File: src/rtl/irrigation_countdown_scan.sv
// irrigation_countdown_scan: single-clock MM..M:SS BCD irrigation countdown with
// per-mode presets, water-sensor pause, start/cancel control, done pulse and a
// multiplexed 7-segment scan driver for all ND = MIN_DIGITS+2 digits.
// Optional build macro BLINK_EN: blank the display at 1 Hz while paused or done.
module irrigation_countdown_scan #(
  parameter int unsigned CLK_HZ         = 50000000,
  parameter int unsigned SCAN_HZ        = 400,
  parameter int unsigned MIN_DIGITS     = 2,
  parameter int unsigned PRESET_DRIP_S  = 1200,
  parameter int unsigned PRESET_SPRAY_S = 900,
  parameter int unsigned PRESET_SPEC_S  = 580,
  parameter int unsigned SEG_ACTIVE_LOW = 1
) (
  input  logic                      clk,
  input  logic                      reset_n,
  input  logic                      mode_drip,
  input  logic                      mode_spray,
  input  logic                      mode_spec,
  input  logic                      start,
  input  logic                      cancel,
  input  logic                      sensor_ok,
  output logic [6:0]                seg,
  output logic [MIN_DIGITS+1:0]     dig_en,
  output logic [4*MIN_DIGITS+7:0]   bcd,
  output logic                      running,
  output logic                      paused,
  output logic                      done
);

  localparam int unsigned ND           = MIN_DIGITS + 2;
  localparam int unsigned BW           = 4 * ND;
  localparam int unsigned TICK_W       = (CLK_HZ > 1) ? $clog2(CLK_HZ) : 1;
  localparam int unsigned SCAN_DIV_RAW = CLK_HZ / SCAN_HZ;
  localparam int unsigned SCAN_DIV     = (SCAN_DIV_RAW > 0) ? SCAN_DIV_RAW : 1;
  localparam int unsigned SCAN_W       = (SCAN_DIV > 1) ? $clog2(SCAN_DIV) : 1;
  localparam int unsigned IDX_W        = $clog2(ND);
  localparam logic        POL          = (SEG_ACTIVE_LOW != 0);

  localparam logic [TICK_W-1:0] TICK_LAST = TICK_W'(CLK_HZ - 1);
  localparam logic [SCAN_W-1:0] SCAN_LAST = SCAN_W'(SCAN_DIV - 1);
  localparam logic [IDX_W-1:0]  IDX_LAST  = IDX_W'(ND - 1);

  // Seconds -> MM..M:SS BCD, saturating at all-9 minutes and 59 seconds.
  function automatic logic [BW-1:0] to_bcd(input int unsigned secs);
    int unsigned max_s;
    int unsigned mins;
    int unsigned s;
    logic [BW-1:0] r;
    max_s = 1;
    for (int unsigned i = 0; i < MIN_DIGITS; i++) max_s = max_s * 10;
    max_s = max_s * 60 - 1;
    if (secs > max_s) begin
      mins = max_s / 60;
      s    = 59;
    end else begin
      mins = secs / 60;
      s    = secs % 60;
    end
    r = '0;
    r[3:0] = 4'(s % 10);
    r[7:4] = 4'(s / 10);
    for (int unsigned i = 0; i < MIN_DIGITS; i++) begin
      r[4*(i+2) +: 4] = 4'(mins % 10);
      mins = mins / 10;
    end
    return r;
  endfunction

  // Standard 0-9 decode in {g,f,e,d,c,b,a}, active high; other codes blank.
  function automatic logic [6:0] seg_decode(input logic [3:0] d);
    case (d)
      4'd0:    return 7'h3F;
      4'd1:    return 7'h06;
      4'd2:    return 7'h5B;
      4'd3:    return 7'h4F;
      4'd4:    return 7'h66;
      4'd5:    return 7'h6D;
      4'd6:    return 7'h7D;
      4'd7:    return 7'h07;
      4'd8:    return 7'h7F;
      4'd9:    return 7'h6F;
      default: return 7'h00;
    endcase
  endfunction

  localparam logic [BW-1:0] PRESET_DRIP  = to_bcd(PRESET_DRIP_S);
  localparam logic [BW-1:0] PRESET_SPRAY = to_bcd(PRESET_SPRAY_S);
  localparam logic [BW-1:0] PRESET_SPEC  = to_bcd(PRESET_SPEC_S);

  typedef enum logic [1:0] {IDLE, RUN, PAUSE, DONE} state_t;

  state_t             state, state_next;
  logic [BW-1:0]      count, count_next, count_dec, preset_sel;
  logic [TICK_W-1:0]  tick_cnt, tick_next;
  logic               start_q, start_rise, mode_valid, tick, done_next;
  logic               blank;
  logic [SCAN_W-1:0]  scan_cnt;
  logic               scan_en;
  logic [IDX_W-1:0]   scan_idx;
  logic [3:0]         cur_digit;
  logic [ND-1:0]      onehot;

  assign start_rise = start & ~start_q;
  assign tick       = (state == RUN) && (tick_cnt == TICK_LAST);
  assign scan_en    = (scan_cnt == SCAN_LAST);
  assign bcd        = count;
  assign running    = (state == RUN);
  assign paused     = (state == PAUSE);

  // Mode priority: specific > drip > sprinkler.
  always_comb begin
    preset_sel = '0;
    mode_valid = 1'b1;
    if (mode_spec)       preset_sel = PRESET_SPEC;
    else if (mode_drip)  preset_sel = PRESET_DRIP;
    else if (mode_spray) preset_sel = PRESET_SPRAY;
    else                 mode_valid = 1'b0;
  end

  // BCD borrow-chain decrement of the live count.
  always_comb begin
    logic borrow;
    count_dec = count;
    borrow    = 1'b1;
    for (int unsigned i = 0; i < ND; i++) begin
      if (borrow) begin
        if (count[4*i +: 4] == 4'd0) begin
          count_dec[4*i +: 4] = (i == 1) ? 4'd5 : 4'd9;
        end else begin
          count_dec[4*i +: 4] = count[4*i +: 4] - 4'd1;
          borrow = 1'b0;
        end
      end
    end
  end

  // Next state, next count, prescaler and done pulse; cancel overrides all.
  always_comb begin
    state_next = state;
    count_next = count;
    tick_next  = tick_cnt;
    done_next  = 1'b0;
    case (state)
      IDLE, DONE: begin
        if (start_rise && mode_valid) begin
          count_next = preset_sel;
          tick_next  = '0;
          if (preset_sel == '0) begin
            state_next = DONE;
            done_next  = 1'b1;
          end else begin
            state_next = sensor_ok ? RUN : PAUSE;
          end
        end
      end
      RUN: begin
        if (tick) begin
          tick_next  = '0;
          count_next = count_dec;
          if (count_dec == '0) begin
            state_next = DONE;
            done_next  = 1'b1;
          end else if (!sensor_ok) begin
            state_next = PAUSE;
          end
        end else begin
          tick_next = tick_cnt + TICK_W'(1);
          if (!sensor_ok) state_next = PAUSE;
        end
      end
      PAUSE: begin
        if (sensor_ok) state_next = RUN;
      end
      default: state_next = IDLE;
    endcase
    if (cancel) begin
      state_next = IDLE;
      count_next = '0;
      tick_next  = '0;
      done_next  = 1'b0;
    end
  end

  // State register.
  always_ff @(posedge clk or negedge reset_n) begin
    if (!reset_n) state <= IDLE;
    else          state <= state_next;
  end

  // Count, tick prescaler, done pulse and start edge history.
  always_ff @(posedge clk or negedge reset_n) begin
    if (!reset_n) begin
      count    <= '0;
      tick_cnt <= '0;
      done     <= 1'b0;
      start_q  <= 1'b0;
    end else begin
      count    <= count_next;
      tick_cnt <= tick_next;
      done     <= done_next;
      start_q  <= start;
    end
  end

`ifdef BLINK_EN
  logic [TICK_W-1:0] blink_cnt;

  // Free-running one-second phase, independent of pause, for the blink.
  always_ff @(posedge clk or negedge reset_n) begin
    if (!reset_n)                    blink_cnt <= '0;
    else if (blink_cnt == TICK_LAST) blink_cnt <= '0;
    else                             blink_cnt <= blink_cnt + TICK_W'(1);
  end

  assign blank = ((state == PAUSE) || (state == DONE)) &&
                 (blink_cnt >= TICK_W'(CLK_HZ / 2));
`else
  assign blank = 1'b0;
`endif

  // Scan prescaler and digit index.
  always_ff @(posedge clk or negedge reset_n) begin
    if (!reset_n) begin
      scan_cnt <= '0;
      scan_idx <= '0;
    end else if (scan_en) begin
      scan_cnt <= '0;
      scan_idx <= (scan_idx == IDX_LAST) ? '0 : scan_idx + IDX_W'(1);
    end else begin
      scan_cnt <= scan_cnt + SCAN_W'(1);
    end
  end

  // Digit selected by the scan index.
  always_comb begin
    cur_digit = 4'd0;
    onehot    = '0;
    for (int unsigned i = 0; i < ND; i++) begin
      if (scan_idx == IDX_W'(i)) begin
        cur_digit = count[4*i +: 4];
        onehot[i] = 1'b1;
      end
    end
  end

  // Registered display drive with polarity applied.
  always_ff @(posedge clk or negedge reset_n) begin
    if (!reset_n) begin
      seg    <= {7{POL}};
      dig_en <= {ND{POL}};
    end else begin
      seg    <= (blank ? 7'h00 : seg_decode(cur_digit)) ^ {7{POL}};
      dig_en <= onehot ^ {ND{POL}};
    end
  end

endmodule

File: config.mk
export PLATFORM = ihp-sg13g2
export DESIGN_NAME = irrigation_countdown_scan
export DESIGN_NICKNAME = d
export VERILOG_FILES = /design/src/rtl/irrigation_countdown_scan.sv
export SDC_FILE = /design/constraint.sdc
export NUM_CORES = 1
export LEC_CHECK = 0
export BUFFER_PORTS_ARGS = -buffer_cell sg13g2_buf_2
export CORE_ASPECT_RATIO = 0.5
export CORE_MARGIN = 22
export CORE_UTILIZATION = 35
export DETAILED_ROUTE_END_ITERATION = 6
export MAX_ROUTING_LAYER = Metal4
export PLACE_DENSITY = 0.52
export SYNTH_ARGS = -nofsm -noshare
export SYNTH_HDL_FRONTEND = slang
export SYNTH_SLANG_ARGS = --single-unit
File: constraint.sdc
create_clock -name clk -period 1.8 [get_ports clk]
set_input_delay 0.09 -clock clk [delete_from_list [all_inputs] [get_ports clk]]
set_output_delay 0.09 -clock clk [all_outputs]
set_load 0.02 [all_outputs]
==> results of run 1 <==
-- cell usage after synthesis --
| cell | count | share of area |
|---|---|---|
| a21o_1 | 12 | 0.020 |
| a21oi_1 | 15 | 0.018 |
| a21oi_2 | 1 | 0.0019 |
| a221oi_1 | 4 | 0.0077 |
| a22oi_1 | 6 | 0.0087 |
| and2_1 | 4 | 0.0048 |
| and3_1 | 2 | 0.0034 |
| and4_1 | 5 | 0.0097 |
| buf_1 | 19 | 0.018 |
| buf_16 | 1 | 0.0060 |
| buf_2 | 3 | 0.0036 |
| buf_4 | 5 | 0.0097 |
| buf_8 | 2 | 0.0063 |
| dfrbpq_1 | 76 | 0.50 |
| inv_1 | 39 | 0.028 |
| inv_8 | 1 | 0.0024 |
| mux2_1 | 3 | 0.0073 |
| mux4_1 | 4 | 0.020 |
| nand2_1 | 30 | 0.029 |
| nand2_2 | 2 | 0.0029 |
| nand2b_1 | 6 | 0.0073 |
| nand2b_2 | 1 | 0.0019 |
| nand3_1 | 10 | 0.012 |
| nand3b_1 | 2 | 0.0034 |
| nand4_1 | 13 | 0.019 |
| nor2_1 | 52 | 0.050 |
| nor2b_1 | 9 | 0.011 |
| nor3_1 | 22 | 0.027 |
| nor3_2 | 2 | 0.0044 |
| nor4_1 | 16 | 0.023 |
| nor4_2 | 2 | 0.0058 |
| o21ai_1 | 46 | 0.056 |
| or2_1 | 2 | 0.0024 |
| or3_1 | 3 | 0.0051 |
| or4_1 | 4 | 0.0077 |
| xnor2_1 | 25 | 0.048 |
| xor2_1 | 6 | 0.012 |
-- worst max-delay path: cells and delay by family, from the launching register on --
kind / cells / cell delay [ns]
DFF: 1 / 0.22
buffers and inverters: 1 / 0.23
AOI/OAI and AO/OA: 1 / 0.18
and+or+nand+nor: 4 / 0.83
-- worst min-delay path by stage --
stage | from | end | slack (ns) | cells after the start
finish | sensor_ok | state[0]$_DFFE_PN0P_ | 0.02 | 3
global route | sensor_ok | state[0]$_DFFE_PN0P_ | 0.02 | 3
CTS | reset_n | tick_cnt[4]$_DFFE_PN0P_ | 0.009 | 1
detailed placement | start | start_q$_DFF_PN0_ | 0.19 | 1
global placement | start | start_q$_DFF_PN0_ | 0.19 | 1
floorplan | start | start_q$_DFF_PN0_ | 0.12 | 0
-- stage by stage --
step | area (um^2) | worst slack, ns
global route | 8620 | 0.0343
finish | 8620 | 0.222
global placement | 7820 | 0.251
CTS | 8610 | 0.193
floorplan | 7510 | 0.367
detailed placement | 7820 | 0.203
-- state kept, by name, indices dropped and copies added (netlist names) --
name	cells
state	2
bcd	16
scan_idx	2
seg	7
start_q	1
tick_cnt	26
dig_en	4
scan_cnt	17
done	1
-- final cells by class --
cell class	instances	area, um^2	share of cell area
Clock buffer	17	749	0.0869
Clock inverter	4	21.8	0.00252
Multi-Input combinational cell	309	3220	0.374
Inverter	40	230	0.0267
Timing Repair Buffer	81	675	0.0783
Sequential cell	76	3720	0.432
-- per-layer routing --
layer   vias up  share of wire  global-route usage
Metal1     1760              -                   -
Metal2     1511           0.56               0.134
Metal3       45           0.42              0.0753
Metal4        0          0.017                   0
Metal5        -              0                   -
-- cells by family after synthesis --
logic type,count (synthesis),share of synthesized area
AND/OR/NAND/NOR,187,0.230
flip-flops,76,0.496
AO/OA/AOI/OAI,84,0.112
XOR/XNOR,31,0.0599
buffers and inverters,70,0.0747
multiplexers,7,0.0276
-- placed cells by master (no fill, tap or decap) --
master | synthesis | layout
xor2_1 | 6 | 6
a22oi_1 | 6 | 6
a221oi_1 | 4 | 4
a21oi_2 | 1 | 1
and4_1 | 5 | 5
o21ai_1 | 46 | 46
nand2b_2 | 1 | 1
dlygate4sd3_1 | 0 | 2
dfrbpq_1 | 76 | 76
xnor2_1 | 25 | 25
nor2b_1 | 9 | 9
mux2_1 | 3 | 3
buf_1 | 19 | 41
buf_8 | 2 | 1
nor3_2 | 2 | 2
nand2_1 | 30 | 30
a21o_1 | 12 | 12
nand3b_1 | 2 | 2
and3_1 | 2 | 2
nand2b_1 | 6 | 6
nand3_1 | 10 | 10
inv_8 | 1 | 1
buf_16 | 1 | 16
buf_2 | 3 | 38
or4_1 | 4 | 4
nor2_1 | 52 | 52
nand2_2 | 2 | 2
mux4_1 | 4 | 4
and2_1 | 4 | 4
nor3_1 | 22 | 22
nor4_2 | 2 | 2
or3_1 | 3 | 3
nor4_1 | 16 | 16
a21oi_1 | 15 | 15
nand4_1 | 13 | 13
or2_1 | 2 | 2
inv_1 | 39 | 43
-- report_power, final --
group | switching, mW | total, mW | internal, mW
Combinational | 0.107 | 0.162 | 0.0551
Sequential | 0.0129 | 2.28 | 2.27
Clock | 0.583 | 1.92 | 1.34
==> flow_summary.toml, run 1 <==
[grt]
track_usage = 0.0703
grt_pass1_wl_mm = 21.5
grt_pass1_vias = 3323
grt_max_degree = 17
antenna_found_initial = 0
overflow = 0

[critical_path]
start_kind = "flip-flop"
cp_slowest_stage_delay_ns = 0.31
crit_slowest_cell = "or4_1"
cp_max_fo = 8
critPathLaunch = "tick_cnt[12]$_DFFE_PN0P_"
cp-endpoint = "tick_cnt[17]$_DFFE_PN0P_"
rrSetupSlack_ns = 0.22
crit_chain = "nand4_1 -> or4_1 -> or4_1 -> a21oi_2 -> buf_1 -> nor2_1"
crit_type = "flip-flop to flip-flop"
worstPathRequired_ns = 1.97
cp_common_cell = "or4_1"
r2r-end = "tick_cnt[17]$_DFFE_PN0P_"
rr_worst_depth = 6
crit_arrival_ns = 1.75
r2r-start = "tick_cnt[12]$_DFFE_PN0P_"
cp-end-kind = "flip-flop"

[route]
vias_per_cell = 6.29
num_vias = 3316
dr.first_iter.drc_count = 214
drc = 0
wl_per_cell_um = 25.5
firstDrtPassIters = 4
wl_metal3_mm = 5.63
wl_metal2_mm = 7.58
route.metal4.wl_um = 230
routed_wl_mm = 13.4
ant_nets = 0

[die]
nWellTaps = 0
dieArea_um2 = 37100
die_x_um = 251
initial_utilization = 0.356
ios = 38
coreArea_um2 = 21100
die_h_um = 148
core.rowCount = 27

[timing]
hold_slack_ns = 0.0168
worstMarginPinSlew_ns = 0.332
rsz0062_at_grt = "no"
fin_setup_tns_ns = 0
fmax_mhz = 634
hold_viol = 0
post-route-min-period_ns = 1.58
drv_fanout = 1
max_slew_margin = 0.868
fin_skew_ns = 0.00583
setup_viol = 0
maxSlewViolCount = 0
period_share = 0.877

[clock_tree]
cts_buffers = 17
cts_root_buffer = "buf_8"
cts_tree = "built"
htree_levels = 4
insertion_delay_ns = 0.30
postCtsSetupBuffers = 0
clkTransAtPathRegs_ns = 0.03
clockBufferDepth = 2
ctsResizeCount = 0
hold_buffers = 1
cts_sinks = 76

[yosys]
ys_types = 37
synth-seq-area-share = 0.496
syn-cell-area_um2 = 7510
synth-seq-cells = 76
synth_nets = 463
syn_area_per_cell_um2 = 16.5
syn_inst = 455
ys_warn_count = 1

[placed_design]
dpl.hpwl_mm = 10.1
io_buffers = 37
routabilityCongestion = 0.553
dp_cells = 504

[power]
total_power_mw = 4.36
p_leak_nw = 825
cellPowerDensity_nw_per_um2 = 506
ir_worst_vdd_mv = 6.38

[cells_and_area]
layout.cells.non_filler = 527
area_growth_pct = 14.9
nets = 533
n_antenna_cell = 0
drive_gt1_frac = 0.121
final_core_util = 0.408
n_fill_cell = 1303

[status]
violations = "fanout limit"
status = "complete, but fails checks"

[job]
drv_cap = 0

[min_path]
min-delay-path-class = "input pin to flip-flop"
(Power assumes the default switching activity.)
==> run 2: changes to the inputs <==
- CORE_ASPECT_RATIO: 0.5 -> 1.4
==> run 2 against run 1 <==
Net effect:
- the run still ends with fanout limit unresolved
- combinational power about the same
- sequential share of layout area grew 0.073 points
- global-route usage rose by 0.30 points
- utilization is 0.19 points higher
- wire length increased by 1.9%
- hold slack lost 0.0085 ns
- critical path depth up 2
- die area is 1.6% lower
- non-clock buffer count is 2 lower
- via count up 0.93%
- fmax is 0.21% lower
- design area decreased by 0.17%
- largest cell class unchanged
- largest power group unchanged
==> flow_summary.toml, run 2 (same netlist as run 1, synthesis figures left out) <==
[status]
status = "complete, but fails checks"
violations = "fanout limit"

[timing]
fin_setup_tns_ns = 0
period_share = 0.879
fmax_mhz = 632
fin_skew_ns = 0.00744
worstMarginPinSlew_ns = 0.382
hold_viol = 0
drv_fanout = 1
maxSlewViolCount = 0
rsz0062_at_grt = "no"
post-route-min-period_ns = 1.58
setup_viol = 0
max_slew_margin = 0.848

[route]
ant_nets = 0
routed_wl_mm = 13.7
num_vias = 3347
wl_per_cell_um = 26.1
wl_metal2_mm = 7.47
dr.first_iter.drc_count = 191
drc = 0
vias_per_cell = 6.38
wl_metal3_mm = 5.61
firstDrtPassIters = 4
route.metal4.wl_um = 610

[power]
switchingPower_mw = 0.674
comb_power_share = 0.037
power.share.clock = 0.436
cellPowerDensity_nw_per_um2 = 504
intPower_mw = 3.66
ir_worst_vdd_mv = 22.5
p_seq_frac = 0.527
sw_frac_of_total = 0.155
p_leak_nw = 819

[cells_and_area]
mostFrequentLayoutCell = "dfrbpq_1"
final_core_util = 0.410
layout.cells.non_filler = 525
nets = 531
layout_common_cells = "dfrbpq_1, nor2_1, o21ai_1"
drive_gt1_frac = 0.122
top_register = "tick_cnt"
n_fill_cell = 1300
finalInstanceArea_um2 = 8610
n_antenna_cell = 0
area_growth_pct = 14.7
largest_reg_flops = 26

[die]
die_h_um = 217
die_x_um = 168
initial_utilization = 0.358
ios = 38
dieArea_um2 = 36500
core.rowCount = 45
coreArea_um2 = 21000
nWellTaps = 0

[critical_path]
cp-end-kind = "flip-flop"
crit_type = "flip-flop to flip-flop"
start_kind = "flip-flop"
crit_arrival_ns = 1.73
worstPathRequired_ns = 1.95
cp_max_fo = 7

[placed_design]
routabilityCongestion = 0.633
dp_cells = 502
dpl.hpwl_mm = 10.3
io_buffers = 37
placed_cell_area_um2 = 7810

[grt]
grt_pass1_wl_mm = 22.1
antenna_found_initial = 0
grt_pass1_vias = 3416
track_usage = 0.0733
overflow = 0
grt_max_degree = 17

[min_path]
min-delay-path-class = "input pin to async pin"

[clock_tree]
insertion_delay_ns = 0.29
cts_root_buffer = "buf_8"
cts_sinks = 76
clockBufferDepth = 2
ctsResizeCount = 0
clkTransAtPathRegs_ns = 0.03
htree_levels = 4
cts_buffers = 17
cts_tree = "built"

[job]
drv_cap = 0
-- run 2: cell types whose count changed in the layout (fill, tap and decap cells not counted), sizes merged --
cell  previous run  this run
buf             96        94
-- run 2: timing repair --
action / 4_1_cts / 5_1_grt
endpoints found under the hold margin: 2 / 0
hold buffers: 2 / 0
setup buffers: 0 / 0
-- run 2: cell type report --
type	count	area (um^2)	area share
Inverter	40	230	0.0268
Multi-Input combinational cell	309	3220	0.374
Timing Repair Buffer	79	660	0.0767
Sequential cell	76	3720	0.432
Clock buffer	17	749	0.0870
Clock inverter	4	21.8	0.00253
-- run 2: worst paths after layout --
kind                                            start  slack (ns)                  endpoint  cells past startpoint
worst max-delay path             state[1]$_DFFE_PN0P_        0.22      state[1]$_DFFE_PN0P_                      8
worst min-delay path                          reset_n       0.008  tick_cnt[12]$_DFFE_PN0P_                      1
worst max register to register   state[1]$_DFFE_PN0P_        0.22      state[1]$_DFFE_PN0P_                      8
worst min register to register  scan_cnt[5]$_DFF_PN0_        0.29     scan_cnt[5]$_DFF_PN0_                      1
max in group asynchronous                     reset_n        1.19   scan_idx[0]$_DFFE_PN0P_                      4
min in group clk                            mode_drip        0.05       bcd[13]$_DFFE_PN0P_                      3
-- run 2: critical path: stages, from the launching register on --
cell	delay [ns]
dfrbpq_1	0.23
nand2b_2	0.19
inv_8	0.04
nand4_1	0.18
buf_1	0.13
nor3_1	0.17
nand3_1	0.21
and3_1	0.14
nor4_1	0.14
-- run 2: power groups by stage --
stage / Clock [mW] / Sequential, mW / Combinational [mW]
2_1_floorplan: 0 / 2.30 / 0.0963
4_1_cts: 1.94 / 2.29 / 0.163
3_5_place_dp: 0 / 2.31 / 0.160
6_report: 1.89 / 2.29 / 0.161
3_3_place_gp: 0 / 2.31 / 0.159
5_1_grt: 2.00 / 2.29 / 0.179
-- run 2: metal layers --
layer / track usage / up-vias / part of all wire
Metal2: 0.142 / 1497 / 0.55
Metal3: 0.0767 / 84 / 0.41
Metal5: - / - / 0
Metal4: 0 / 0 / 0.045
Metal1: - / 1766 / -
-- run 2: stage by stage --
stage                     power, mW  setup slack (ns)  hold WS [ns]
final                          4.34             0.218       0.00830
after global routing           4.46            0.0728       0.00423
after CTS                      4.39             0.182       0.00201
after detailed placement       2.47             0.219         0.193
after global placement         2.46             0.244         0.192
after floorplan                2.40             0.367         0.122
==> run 3: changes to the inputs <==
- BUFFER_PORTS_ARGS: -buffer_cell sg13g2_buf_2 -> default
- DONT_BUFFER_PORTS: default -> 1
- PLACE_DENSITY: 0.52 -> 0.5
- RECOVER_POWER: default -> 50
==> run 3 against run 2 <==
Net effect:
- the flow still finishes with violations (fanout limit)
- cell count fell by 5.3%
- wire length rose by 2.9%
- global-route usage fell by 0.052 points
- clock power barely moved
- clock skew fell by 0.0026 ns
- utilization fell by 1.1 points
- total power fell by 0.11%
- die area did not move
- highest routed layer unchanged
==> flow_summary.toml, run 3 (same netlist as run 1, synthesis figures left out) <==
[clock_tree]
hold_buffers = 7
ctsResizeCount = 0
cts_tree = "built"
clkTransAtPathRegs_ns = 0.03
cts_buffers = 17
insertion_delay_ns = 0.29
htree_levels = 4
cts_sinks = 76
cts_root_buffer = "buf_8"
clockBufferDepth = 2
postCtsSetupBuffers = 0

[route]
route.metal4.wl_um = 207
dr.first_iter.drc_count = 134
drc = 0
wl_per_cell_um = 28.4
ant_nets = 0
firstDrtPassIters = 4
routed_wl_mm = 14.1
num_vias = 3225
wl_metal2_mm = 7.86
vias_per_cell = 6.49
wl_metal3_mm = 6.03

[timing]
rsz0062_at_grt = "no"
fin_setup_tns_ns = 0
fin_skew_ns = 0.00487
drv_fanout = 1
post-route-min-period_ns = 1.58
period_share = 0.880
worstMarginPinSlew_ns = 0.361
fmax_mhz = 631
setup_viol = 0
maxSlewViolCount = 0
hold_slack_ns = 0.0210
max_slew_margin = 0.856
hold_viol = 0

[critical_path]
r2r-start = "state[1]$_DFFE_PN0P_"
r2r-end = "state[0]$_DFFE_PN0P_"
cp-endpoint = "state[0]$_DFFE_PN0P_"
crit_slowest_cell = "dfrbpq_1"
crit_arrival_ns = 1.73
start_kind = "flip-flop"
rrSetupSlack_ns = 0.22
worstPathRequired_ns = 1.95
cp-end-kind = "flip-flop"
cp_max_fo = 7
rr_worst_depth = 8
crit_chain = "nand2b_2 -> inv_8 -> nand4_1 -> buf_1 -> nor3_1 -> nand3_1 -> mux2_1 -> a221oi_1"
critPathBufInv = 2
cp_slowest_stage_delay_ns = 0.23
crit_type = "flip-flop to flip-flop"
cp_top_family = "simple AND/OR/NAND/NOR gates"
critPathLaunch = "state[1]$_DFFE_PN0P_"
crit_cells = 8

[cells_and_area]
layout_common_cells = "dfrbpq_1, nor2_1, o21ai_1"
mostFrequentLayoutCell = "dfrbpq_1"
drive_gt1_frac = 0.0563
n_antenna_cell = 0
finalInstanceArea_um2 = 8390
largest_reg_flops = 26
nets = 503
area_growth_pct = 11.7
top_register = "tick_cnt"

[grt]
overflow = 0
grt_max_degree = 30
grt_pass1_vias = 3329
track_usage = 0.0728
antenna_found_initial = 0
grt_pass1_wl_mm = 22.0

[job]
drv_cap = 0

[placed_design]
dpl.hpwl_mm = 9.62
placed_cell_area_um2 = 7410
routabilityCongestion = 0.634
io_buffers = 0

[die]
nWellTaps = 0
ios = 38
dieArea_um2 = 36500
die_h_um = 217
die_x_um = 168
coreArea_um2 = 21000
core.rowCount = 45
initial_utilization = 0.358

[power]
p_leak_nw = 829
ir_worst_vdd_mv = 6.71
total_power_mw = 4.33
cellPowerDensity_nw_per_um2 = 516

[status]
violations = "fanout limit"
status = "complete, but fails checks"

[min_path]
min-delay-path-class = "input pin to flip-flop"
## run 3: cell types whose count changed in the layout (fill, tap and decap cells not counted), sizes merged
cell,change
dlygate4sd3,+5
buf,-33
## run 3: report_power, final
part | switching [mW] | total (mW) | internal (mW)
sequential | 0.0161 | 2.29 | 2.27
combinational | 0.104 | 0.155 | 0.0516
clock | 0.553 | 1.89 | 1.33
total | 0.673 | 4.33 | 3.66
## run 3: per-layer routing
layer,GRT usage,up-vias,part of all wire
Metal1,-,1710,-
Metal2,0.137,1477,0.56
Metal3,0.0796,38,0.43
Metal5,-,-,0
Metal4,0,0,0.015
## run 3: how the worst min path moves through the flow
stage / startpoint / end / cells past startpoint
2_1_floorplan: start / start_q$_DFF_PN0_ / 0
3_3_place_gp: start / start_q$_DFF_PN0_ / 0
3_5_place_dp: start / start_q$_DFF_PN0_ / 0
4_1_cts: mode_spec / bcd[12]$_DFFE_PN0P_ / 3
5_1_grt: mode_spec / bcd[13]$_DFFE_PN0P_ / 3
6_report: cancel / bcd[12]$_DFFE_PN0P_ / 3
## run 3: stage by stage
stage / util / setup WS (ns) / instances
finish: 0.400 / 0.216 / 497
CTS: 0.396 / 0.203 / 485
global route: 0.400 / 0.0722 / 497
floorplan: - / 0.367 / 455
global placement: 0.353 / 0.201 / 457
detailed placement: 0.353 / 0.226 / 457
## run 3: final cells by class
class                           instances  area, um^2
Fill cell                            1310       12600
Sequential cell                        76        3720
Multi-Input combinational cell        309        3220
Clock buffer                           17         749
Timing Repair Buffer                   51         437
Inverter                               40         230
Clock inverter                          4        21.8
## run 3: worst register-to-register path, stage delays in order (launching register included)
cell      delay, ns
dfrbpq_1       0.23
nand2b_2       0.19
inv_8          0.04
nand4_1        0.18
buf_1          0.13
nor3_1         0.16
nand3_1        0.21
mux2_1         0.17
a221oi_1       0.12
